--- src/rtl/led_sensor_io_pkg.sv ---
// rtl/led_sensor_io_pkg.sv - opcodes, FSM states and reset constants for led_sensor_io
package led_sensor_io_pkg;

  typedef enum logic [1:0] {
    OP_LED_WR    = 2'b00,
    OP_CAP_RD    = 2'b01,
    OP_HIT_RDCLR = 2'b10,
    OP_THR_WR    = 2'b11
  } op_e;

  typedef enum logic [1:0] {
    ST_IDLE = 2'b00,
    ST_WAIT = 2'b01,
    ST_RESP = 2'b10
  } state_e;

  // Threshold reset value: nothing can compare >= all-ones except all-ones itself.
  localparam logic [31:0] THR_RST = 32'hFFFF_FFFF;

  localparam int CNT_W = 2;

endpackage

--- src/rtl/led_sensor_io_if.sv ---
// rtl/led_sensor_io_if.sv - request/response handshake bundle between execute and led_sensor_io
interface led_sensor_io_if #(
  parameter int CH_W = 4
);
  logic            req_valid;
  logic [1:0]      req_op;
  logic [CH_W-1:0] req_ch;
  logic [31:0]     req_data;
  logic            busy;
  logic            rsp_valid;
  logic [31:0]     rsp_data;
  logic            rsp_err;

  modport master (
    output req_valid, req_op, req_ch, req_data,
    input  busy, rsp_valid, rsp_data, rsp_err
  );

  modport slave (
    input  req_valid, req_op, req_ch, req_data,
    output busy, rsp_valid, rsp_data, rsp_err
  );
endinterface

--- src/rtl/led_sensor_io_sensor_sync.sv ---
// rtl/led_sensor_io_sensor_sync.sv - multi-flop synchroniser for one asynchronous sensor word
module sensor_sync #(
  parameter int WIDTH = 32,
  parameter int DEPTH = 2
) (
  input  logic             clock,
  input  logic             reset_n,
  input  logic [WIDTH-1:0] d_i,
  output logic [WIDTH-1:0] q_o
);

  logic [WIDTH-1:0] stage_q [DEPTH];

  always_ff @(posedge clock or negedge reset_n) begin
    if (!reset_n) begin
      for (int i = 0; i < DEPTH; i++) begin
        stage_q[i] <= '0;
      end
    end else begin
      stage_q[0] <= d_i;
      for (int i = 1; i < DEPTH; i++) begin
        stage_q[i] <= stage_q[i-1];
      end
    end
  end

  assign q_o = stage_q[DEPTH-1];

endmodule

--- src/rtl/led_sensor_io.sv ---
// rtl/led_sensor_io.sv - LED command / capacitive sensor I/O unit; LED_SENSOR_IO_IRQ_EN adds irq_mask/irq
module led_sensor_io
  import led_sensor_io_pkg::*;
#(
  parameter int NUM_CH      = 9,
  parameter int LED_W       = 16,
  parameter int SENS_W      = 32,
  parameter int SYNC_STAGES = 2,
  parameter int CH_W        = 4
) (
  input  logic                     clock,
  input  logic                     reset_n,
  led_sensor_io_if.slave           bus,
  input  logic [NUM_CH*SENS_W-1:0] sensor_readings,
  output logic [NUM_CH*LED_W-1:0]  led_commands,
  output logic [NUM_CH-1:0]        hit_flags
`ifdef LED_SENSOR_IO_IRQ_EN
  ,
  input  logic [NUM_CH-1:0]        irq_mask,
  output logic                     irq
`endif
);

  logic [NUM_CH-1:0][SENS_W-1:0] sync;
  logic [NUM_CH-1:0][LED_W-1:0]  led_q,  led_d;
  logic [NUM_CH-1:0][SENS_W-1:0] thr_q,  thr_d;
  logic [NUM_CH-1:0]             hit_q,  hit_d;

  state_e          state_q;
  op_e             op_q;
  logic [CH_W-1:0] ch_q;
  logic [CNT_W-1:0] cnt_q;
  logic            busy_q;
  logic            rsp_valid_q;
  logic [31:0]     rsp_data_q;
  logic            rsp_err_q;

  op_e             req_op;
  logic [CH_W-1:0] req_ch;
  logic            req_ch_ok;
  logic            ch_ok;
  logic            accept;
  logic            resp_edge;
  logic            hit_clr;
  logic [31:0]     rd_data;
  logic            unused_req_data;

  assign req_op          = op_e'(bus.req_op);
  assign req_ch          = bus.req_ch;
  assign req_ch_ok       = 32'(req_ch) < NUM_CH;
  assign ch_ok           = 32'(ch_q) < NUM_CH;
  assign accept          = (state_q == ST_IDLE) && bus.req_valid;
  assign resp_edge       = (state_q == ST_WAIT) && (cnt_q == CNT_W'(1));
  assign hit_clr         = resp_edge && (op_q == OP_HIT_RDCLR);
  assign unused_req_data = ^bus.req_data;

  for (genvar k = 0; k < NUM_CH; k++) begin : g_sync
    sensor_sync #(
      .WIDTH (SENS_W),
      .DEPTH (SYNC_STAGES)
    ) u_sync (
      .clock   (clock),
      .reset_n (reset_n),
      .d_i     (sensor_readings[k*SENS_W +: SENS_W]),
      .q_o     (sync[k])
    );
  end

  always_comb begin
    rd_data = '0;
    for (int k = 0; k < NUM_CH; k++) begin
      if (ch_q == CH_W'(k)) begin
        rd_data = (op_q == OP_CAP_RD) ? 32'(sync[k]) : {31'b0, hit_q[k]};
      end
    end
  end

  // Out-of-range channels never match any k, so bad writes fall through untouched.
  always_comb begin
    led_d = led_q;
    thr_d = thr_q;
    hit_d = hit_q;
    for (int k = 0; k < NUM_CH; k++) begin
      if (accept && req_ch == CH_W'(k)) begin
        if (req_op == OP_LED_WR) led_d[k] = bus.req_data[LED_W-1:0];
        if (req_op == OP_THR_WR) thr_d[k] = bus.req_data[SENS_W-1:0];
      end
      if (hit_clr && ch_q == CH_W'(k)) hit_d[k] = 1'b0;
      if (sync[k] >= thr_q[k])         hit_d[k] = 1'b1;
    end
  end

  always_ff @(posedge clock or negedge reset_n) begin
    if (!reset_n) begin
      led_q <= '0;
      thr_q <= {NUM_CH{THR_RST[SENS_W-1:0]}};
      hit_q <= '0;
    end else begin
      led_q <= led_d;
      thr_q <= thr_d;
      hit_q <= hit_d;
    end
  end

  always_ff @(posedge clock or negedge reset_n) begin
    if (!reset_n) begin
      state_q     <= ST_IDLE;
      op_q        <= OP_LED_WR;
      ch_q        <= '0;
      cnt_q       <= '0;
      busy_q      <= 1'b0;
      rsp_valid_q <= 1'b0;
      rsp_data_q  <= '0;
      rsp_err_q   <= 1'b0;
    end else begin
      rsp_valid_q <= 1'b0;
      rsp_err_q   <= 1'b0;
      case (state_q)
        ST_IDLE: begin
          if (bus.req_valid) begin
            case (req_op)
              OP_LED_WR, OP_THR_WR: rsp_err_q <= !req_ch_ok;
              default: begin
                op_q    <= req_op;
                ch_q    <= req_ch;
                cnt_q   <= CNT_W'(SYNC_STAGES - 1);
                busy_q  <= 1'b1;
                state_q <= ST_WAIT;
              end
            endcase
          end
        end
        ST_WAIT: begin
          cnt_q <= cnt_q - CNT_W'(1);
          // Counter reaching zero on this edge: response registers load now.
          if (resp_edge) begin
            state_q     <= ST_RESP;
            busy_q      <= 1'b0;
            rsp_valid_q <= 1'b1;
            rsp_err_q   <= !ch_ok;
            rsp_data_q  <= ch_ok ? rd_data : 32'd0;
          end
        end
        ST_RESP: state_q <= ST_IDLE;
        default: state_q <= ST_IDLE;
      endcase
    end
  end

  assign led_commands  = led_q;
  assign hit_flags     = hit_q;
  assign bus.busy      = busy_q;
  assign bus.rsp_valid = rsp_valid_q;
  assign bus.rsp_data  = rsp_data_q;
  assign bus.rsp_err   = rsp_err_q;

`ifdef LED_SENSOR_IO_IRQ_EN
  logic irq_q;

  always_ff @(posedge clock or negedge reset_n) begin
    if (!reset_n) irq_q <= 1'b0;
    else          irq_q <= |(hit_q & irq_mask);
  end

  assign irq = irq_q;
`endif

endmodule

--- src/flat_wrapper.sv ---
// flat-port wrapper written by rule: the top's interface ports become plain ports
module led_sensor_io_flat import led_sensor_io_pkg::*;
#(
  parameter int NUM_CH      = 9,
  parameter int LED_W       = 16,
  parameter int SENS_W      = 32,
  parameter int SYNC_STAGES = 2,
  parameter int CH_W        = 4
)
  (clock, reset_n, sensor_readings, led_commands, hit_flags, bus_req_valid, bus_req_op, bus_req_ch, bus_req_data, bus_busy, bus_rsp_valid, bus_rsp_data, bus_rsp_err);
  led_sensor_io_if #(.CH_W(CH_W)) bus_i ();
  input  logic clock;
  input  logic reset_n;
  input  logic [NUM_CH*SENS_W-1:0] sensor_readings;
  output logic [NUM_CH*LED_W-1:0] led_commands;
  output logic [NUM_CH-1:0] hit_flags;
  input wire logic [$bits(bus_i.req_valid)-1:0] bus_req_valid;
  input wire logic [$bits(bus_i.req_op)-1:0] bus_req_op;
  input wire logic [$bits(bus_i.req_ch)-1:0] bus_req_ch;
  input wire logic [$bits(bus_i.req_data)-1:0] bus_req_data;
  output wire logic [$bits(bus_i.busy)-1:0] bus_busy;
  output wire logic [$bits(bus_i.rsp_valid)-1:0] bus_rsp_valid;
  output wire logic [$bits(bus_i.rsp_data)-1:0] bus_rsp_data;
  output wire logic [$bits(bus_i.rsp_err)-1:0] bus_rsp_err;
  assign bus_i.req_valid = bus_req_valid;
  assign bus_i.req_op = bus_req_op;
  assign bus_i.req_ch = bus_req_ch;
  assign bus_i.req_data = bus_req_data;
  assign bus_busy = bus_i.busy;
  assign bus_rsp_valid = bus_i.rsp_valid;
  assign bus_rsp_data = bus_i.rsp_data;
  assign bus_rsp_err = bus_i.rsp_err;
  led_sensor_io #(.NUM_CH(NUM_CH), .LED_W(LED_W), .SENS_W(SENS_W), .SYNC_STAGES(SYNC_STAGES), .CH_W(CH_W)) u_core (.clock(clock), .reset_n(reset_n), .bus(bus_i), .sensor_readings(sensor_readings), .led_commands(led_commands), .hit_flags(hit_flags));
endmodule
--- config.mk ---
export PLATFORM = ihp-sg13g2
export DESIGN_NAME = led_sensor_io_flat
export DESIGN_NICKNAME = d
export VERILOG_FILES = /design/src/rtl/led_sensor_io_pkg.sv /design/src/rtl/led_sensor_io_if.sv /design/src/rtl/led_sensor_io_sensor_sync.sv /design/src/rtl/led_sensor_io.sv /design/src/flat_wrapper.sv
export SDC_FILE = /design/constraint.sdc
export NUM_CORES = 2
export LEC_CHECK = 0
export ABC_CLOCK_PERIOD_IN_PS = 2600
export BUFFER_PORTS_ARGS = -buffer_cell sg13g2_buf_2
export CAP_MARGIN = 20
export CORE_ASPECT_RATIO = 0.7
export CORE_MARGIN = 35
export CORE_UTILIZATION = 40
export CTS_BUF_LIST = sg13g2_buf_4 sg13g2_buf_8
export CTS_CLUSTER_SIZE = 8
export DETAILED_ROUTE_END_ITERATION = 7
export GPL_TIMING_DRIVEN = 0
export SKIP_CTS_REPAIR_TIMING = 1
export SYNTH_ARGS = -nofsm -noshare
export SYNTH_HDL_FRONTEND = slang
export SYNTH_SLANG_ARGS = --single-unit
--- constraint.sdc ---
create_clock -name clock -period 2.6 [get_ports clock]
set_clock_uncertainty 0.15 [all_clocks]
set_input_delay 0.26 -clock clock [delete_from_list [all_inputs] [get_ports clock]]
set_output_delay 0.26 -clock clock [all_outputs]
set_load 0.01 [all_outputs]
# Yosys cells after proc, flatten, opt, wreduce, memory -nomap -nowiden
# Cells that the tools add are included.
[classes] n_reduce_logical=61 bitwise_logic=1 addsub=1 eq_ne=24 n_lt_le_gt_ge=11 mux=52
[op_table] operator="$mux 32" n=19
[op_table] operator="$ge 32x32->1" n=9
[op_table] operator="$reduce_and 2->1" n=19
[op_table] operator="$eq 4x3->1 const B" n=8
[op_table] operator="$mux 1" n=26
[op_table] operator="$logic_and 1x1->1" n=21
[op_table] operator="$reduce_bool 2->1" n=10
[op_table] operator="$eq 4x2->1 const B" n=4
[op_table] operator="$reduce_and 3->1" n=3
[op_table] operator="$eq 4x1->1 const B" n=2
[op_table] operator="$eq 4x4->1 const B" n=2
[op_table] operator="$logic_not 4->1" n=2
[op_table] operator="$lt 4x4->1 const B" n=2
[op_table] operator="$pmux 2 s2" n=2
[op_table] operator="$eq 2x1->1 const B" n=3
[op_table] operator="$mux 2" n=3
[op_table] operator="$eq 2x2->1 const B" n=2
[op_table] operator="$logic_not 2->1" n=2
[op_table] operator="$ne 2x2->1 const B" n=2
[op_table] operator="$pmux 1 s2" n=2
[op_table] operator="$reduce_and 4->1" n=1
[op_table] operator="$logic_not 1->1" n=2
[op_table] operator="$ne 2x1->1 const B" n=1
[op_table] operator="$reduce_or 2->1" n=1
[op_table] operator="other kinds (2)" n=2
[word_totals] reg_bits=1062 in_bits=329 wordCells=203

# Depth between registers and ports, before layout
[depth] ltp_word=12 mapped_depth=11

# By module
# Synthesis repeated with hierarchy kept, for this count alone.
[hier_totals] hier_cells=3656 hier_area_um2=78489.4
[by_module_without_submodules] mod="led_sensor_io" instances=1 area_per_inst_um2=48181.7 cells_each=2792
[by_module_without_submodules] mod="sensor_sync" instances=9 area_per_inst_um2=3367.5 cells_each=96

# Least setup slack after synthesis
# No wires, ideal clock.
[synth_timing] path_kind="in2reg" start="input bus_req_ch[0]" end="register u_core.led_q, in the netlist u_core.led_commands[133]" n_path_buf=4 slack_ns=1.162 required_time_ns=2.328 stages=9 t_arrival_ns=1.165 path_cell_list="buf_2 -> or2_1 -> buf_2 -> nor2_1 -> nand3_1 -> nor2b_1 -> buf_4 -> buf_4 -> mux2_1"
[synth_between] elab_chain_len=3
[synth_lines] item="start, declared" line="flat_wrapper.sv:19" rtl="input wire logic [$bits(bus_i.req_ch)-1:0] bus_req_ch;"
[synth_lines] item="$eq 4x4->1" line="led_sensor_io.sv:84" rtl="if (accept && req_ch == CH_W'(k)) begin"
[synth_lines] item="$logic_and 1x1->1" line="led_sensor_io.sv:84"
[synth_lines] item="$reduce_and 2->1 (no source line)"
[synth_lines] item="end signal, assigned" line="led_sensor_io.sv:99" rtl="led_q <= led_d;"
[synth_lines] item="end, declared" line="led_sensor_io.sv:25" rtl="logic [NUM_CH-1:0][LED_W-1:0] led_q, led_d;"
# No other way between the ends.
# A chain may end at the register's enable or synchronous reset.

# Final worst setup path
[layout_timing] start="register u_core.ch_q[1]" end="register u_core.rsp_data_q[10], in the netlist u_core.bus.rsp_data[10]"
[layout_between] elab_chain_len=11 elab_cells_between_ends=20
[layout_lines] item="start, declared" line="led_sensor_io.sv:31" rtl="logic [CH_W-1:0] ch_q;"
[layout_lines] item="start signal, assigned" line="led_sensor_io.sv:125" rtl="ch_q <= req_ch;"
[layout_lines] item="$logic_not 4->1" line="led_sensor_io.sv:72" rtl="if (ch_q == CH_W'(k)) begin"
[layout_lines] item="$mux 32 (9 in series)" line="led_sensor_io.sv:72"
[layout_lines] item="$mux 32 *" line="led_sensor_io.sv:141" rtl="rsp_data_q <= ch_ok ? rd_data : 32'd0;"
[layout_lines] item="end signal, assigned" line="led_sensor_io.sv:141"
[layout_lines] item="end, declared" line="led_sensor_io.sv:35" rtl="logic [31:0] rsp_data_q;"
# Mark *: on every way between the ends. The rest lies on a longest branch, timed or not.

==> flow_summary.json <==
{
  "status": "finished, violations left",
  "violations": "fanout limit, setup timing",
  "critPathLaunchType": "flop",
  "final_cells": 4883,
  "ys_seq_elements": 1062,
  "rsz0062_at_grt": "yes",
  "synthCells": 3429,
  "worst_pin_slew_ns": 0.7421,
  "drv_slew": 0,
  "grt_pass1_wl_mm": 300.4,
  "clkSlewWorstSetupHoldPaths_ns": 0.04,
  "routed_wl_mm": 233.5,
  "worstPathCellList": "buf_2, buf_8, buf_1, nand2b_2, nor2_1, buf_4, buf_2, buf_1, buf_2, a22oi_1, nand4_1, o21ai_1, o21ai_1",
  "synth.distinct_cells": 36,
  "grt_antenna_before_repair": 0,
  "wl_per_cell_um": 47.83,
  "arrival_ns": 2.84,
  "dp.cells": 4257,
  "drc": 0,
  "synth_compound_area_share_pct": 9.917,
  "hp-start": "u_core.g_sync[2].u_sync.stage_q[60]",
  "finalCriticalPeriod_ns": 2.658,
  "hp-class": "flop to flop",
  "final_net_count": 5207,
  "grtUsageTotal_pct": 11.03,
  "setup_viol": 1,
  "cts_sinks": 1062,
  "htree_num_levels": 5,
  "cts_tree": "done",
  "postSynthAreaPerCell_um2": 22.06,
  "ys.flop_type": "dfrbpq_1",
  "antenna_cells": 0,
  "endpoint": "u_core.bus.rsp_data[10]",
  "power.leakage_nw": 6490,
  "hold_violations": 0,
  "maxCapViolCount": 0,
  "io_pins": 517,
  "metal3_length_mm": 113.3,
  "critPathCaptureType": "flop",
  "rows": 95,
  "reg2reg_slack_ns": -0.06,
  "io_buffers": 479,
  "cp-startpoint": "u_core.ch_q[1]",
  "area_delta_synth_final_pct": 24.40,
  "cp_top_family": "buffers and inverters",
  "die_w_um": 589.8,
  "yosys-mux-area-fraction_pct": 3.982,
  "grt-ovfl-total": 0,
  "start_util_pct": 40.57,
  "die-height_um": 433.9,
  "vias": 33050,
  "clockBufferDepth": 4,
  "cp_slowest_cell": "o21ai_1",
  "relSlewSlack_pct": 70.40,
  "drt_iter0_drc": 2589,
  "setup_ws_ns": -0.05796,
  "grt_pass1_vias": 31000,
  "r2r_end": "u_core.bus.rsp_data[10]",
  "r2r_start": "u_core.ch_q[1]",
  "synth_area_leaders": "dfrbpq_1 69%, o21ai_1 5.2%, mux2_1 4.0%",
  "dieArea_um2": 255900,
  "rr_worst_depth": 13,
  "max_freq_ghz": 0.3762,
  "cts_buffers": 182,
  "min_period_over_period_pct": 102.2,
  "grt_max_degree": 17,
  "place_congestion": 0.5377,
  "synthSimpleGateAreaFrac_pct": 10.78,
  "root_buffer": "buf_8",
  "ys_warn_count": 1,
  "synth_comb_area_leader": "simple AND/OR/NAND/NOR gates",
  "path_class": "flop to flop",
  "required_ns": 2.78,
  "worst_path_most_repeated_cell": "buf_2",
  "clk_latency_ns": 0.48,
  "dp_hpwl_mm": 183.8,
  "drtAntennaViolNets": 0,
  "synthXorXnorAreaFrac_pct": 2.322,
  "drive_above_1_share_pct": 16.61,
  "dr_wl_metal4_mm": 11.58,
  "ir_worst_vdd_uv": 11710,
  "synth-seq-area-share_pct": 68.77,
  "avgViaCountPerCell": 6.769,
  "yosysMostFrequentCell": "dfrbpq_1",
  "cp_max_fo": 8,
  "place_ws_ns": -0.2404,
  "synth_area_leader_cell": "dfrbpq_1",
  "synth_common_cells": "1062 x dfrbpq_1, 433 x o21ai_1, 396 x nand2_1",
  "wl_metal2_mm": 107.0,
  "coreArea_um2": 186500,
  "fanout_violations": 1,
  "synth.top_cell.area_share_pct": 68.77,
  "syn_area_um2": 75660,
  "dr.pass1.iters": 5,
  "tapcell.inserted": 0,
  "slowest_delay_ns": 0.39,
  "synthesis.nets": 3758,
  "cp.depth": 13,
  "worst-path-buf-inv": 7,
  "p_per_area_nw_per_um2": 435.3
}
## state kept, by name, indices dropped and copies added, names as in the netlist
signal                        flops
u_core.bus.busy                   1
u_core.bus.rsp_data              32
u_core.bus.rsp_err                1
u_core.bus.rsp_valid              1
u_core.ch_q                       4
u_core.cnt_q                      2
u_core.g_sync.u_sync.q_o        288
u_core.g_sync.u_sync.stage_q    288
u_core.hit_flags                  9
u_core.led_commands             144
u_core.op_q                       2
u_core.state_q                    2
u_core.thr_q                    288
## cells by family (layout without fill, tap and decap cells)
group	Yosys count	after routing
xor gates and xnor gates	121	121
buffers and inverters	345	1799
DFF	1062	1062
and+or+nand+nor	977	977
muxes	166	166
AOI/OAI and AO/OA	758	758
## how the worst min path moves through the flow
stage,to,slack (ns),depth (start not counted)
3_3_place_gp,u_core.g_sync[1].u_sync.q_o[10],0.03,0
4_1_cts,u_core.g_sync[6].u_sync.stage_q[43],-0.37,1
2_1_floorplan,u_core.g_sync[0].u_sync.q_o[0],0.03,0
6_report,u_core.g_sync[2].u_sync.q_o[28],0.03,0
3_5_place_dp,u_core.g_sync[1].u_sync.q_o[17],0.03,0
5_1_grt,u_core.g_sync[7].u_sync.stage_q[56],-0.01,2
## worst register-to-register path: stages, from the launching register on
cell and delay, ns:
dfrbpq_1 0.17, buf_2 0.10, buf_8 0.08, buf_1 0.19, nand2b_2 0.18, nor2_1 0.05, buf_4 0.10, buf_2 0.22
buf_1 0.18, buf_2 0.23, a22oi_1 0.17, nand4_1 0.24, o21ai_1 0.39, o21ai_1 0.09
## power by group
| group | internal [mW] | switching [mW] |
|---|---|---|
| Clock | 5.31 | 4.26 |
| Combinational | 2.54 | 3.66 |
| Sequential | 24.3 | 0.902 |
| Total | 32.1 | 8.82 |
## per-layer routing
layer   share of wire, %  GRT usage [%]  vias up
Metal1                 -              -    15590
Metal2                46          23.79    16000
Metal3                49          20.13     1377
Metal4               5.0         0.3025       87
Metal5              0.72         0.1567        -
## cell type report
cell class	count	area, µm²
Timing Repair Buffer	1265	14030
Sequential cell	1062	52030
Multi-Input combinational cell	2022	20450
Buffer	291	2887
Fill cell	10040	92390
Clock buffer	187	4411
Clock inverter	2	10.89
Inverter	54	306.6
## metrics by stage
stage | power, mW | instance area [µm²] | setup TNS [ns] | hold slack [ns] | utilization (%)
finish | 40.97 | 94110 | -0.05796 | 0.02688 | 50.46
detailed placement | 30.95 | 82530 | -0.3066 | 0.03422 | 44.25
global route | 42.08 | 94110 | -0.08065 | -0.01092 | 50.46
global placement | 31.70 | 80000 | - | 0.03448 | 42.90
floorplan | 27.97 | 75660 | 0 | 0.03358 | -
CTS | 40.32 | 86960 | -0.3536 | -0.3739 | 46.62
## cells in the final DEF (no fill, tap or decap), types with 11 or more instances in the layout
cell / instances
nand2_1: 396
xnor2_1: 65
or2_1: 79
dlygate4sd3_1: 437
nor4_1: 29
nand3_1: 36
buf_1: 507
buf_2: 550
nor2_1: 179
a21oi_1: 71
nor3_1: 55
and2_1: 72
buf_4: 39
nand4_1: 55
inv_1: 55
a22oi_1: 202
a221oi_1: 43
nand2b_1: 25
dfrbpq_1: 1062
o21ai_1: 433
xor2_1: 56
nor2b_1: 11
buf_8: 210
mux2_1: 166
Note: power is estimated with default switching activity, not from simulation.
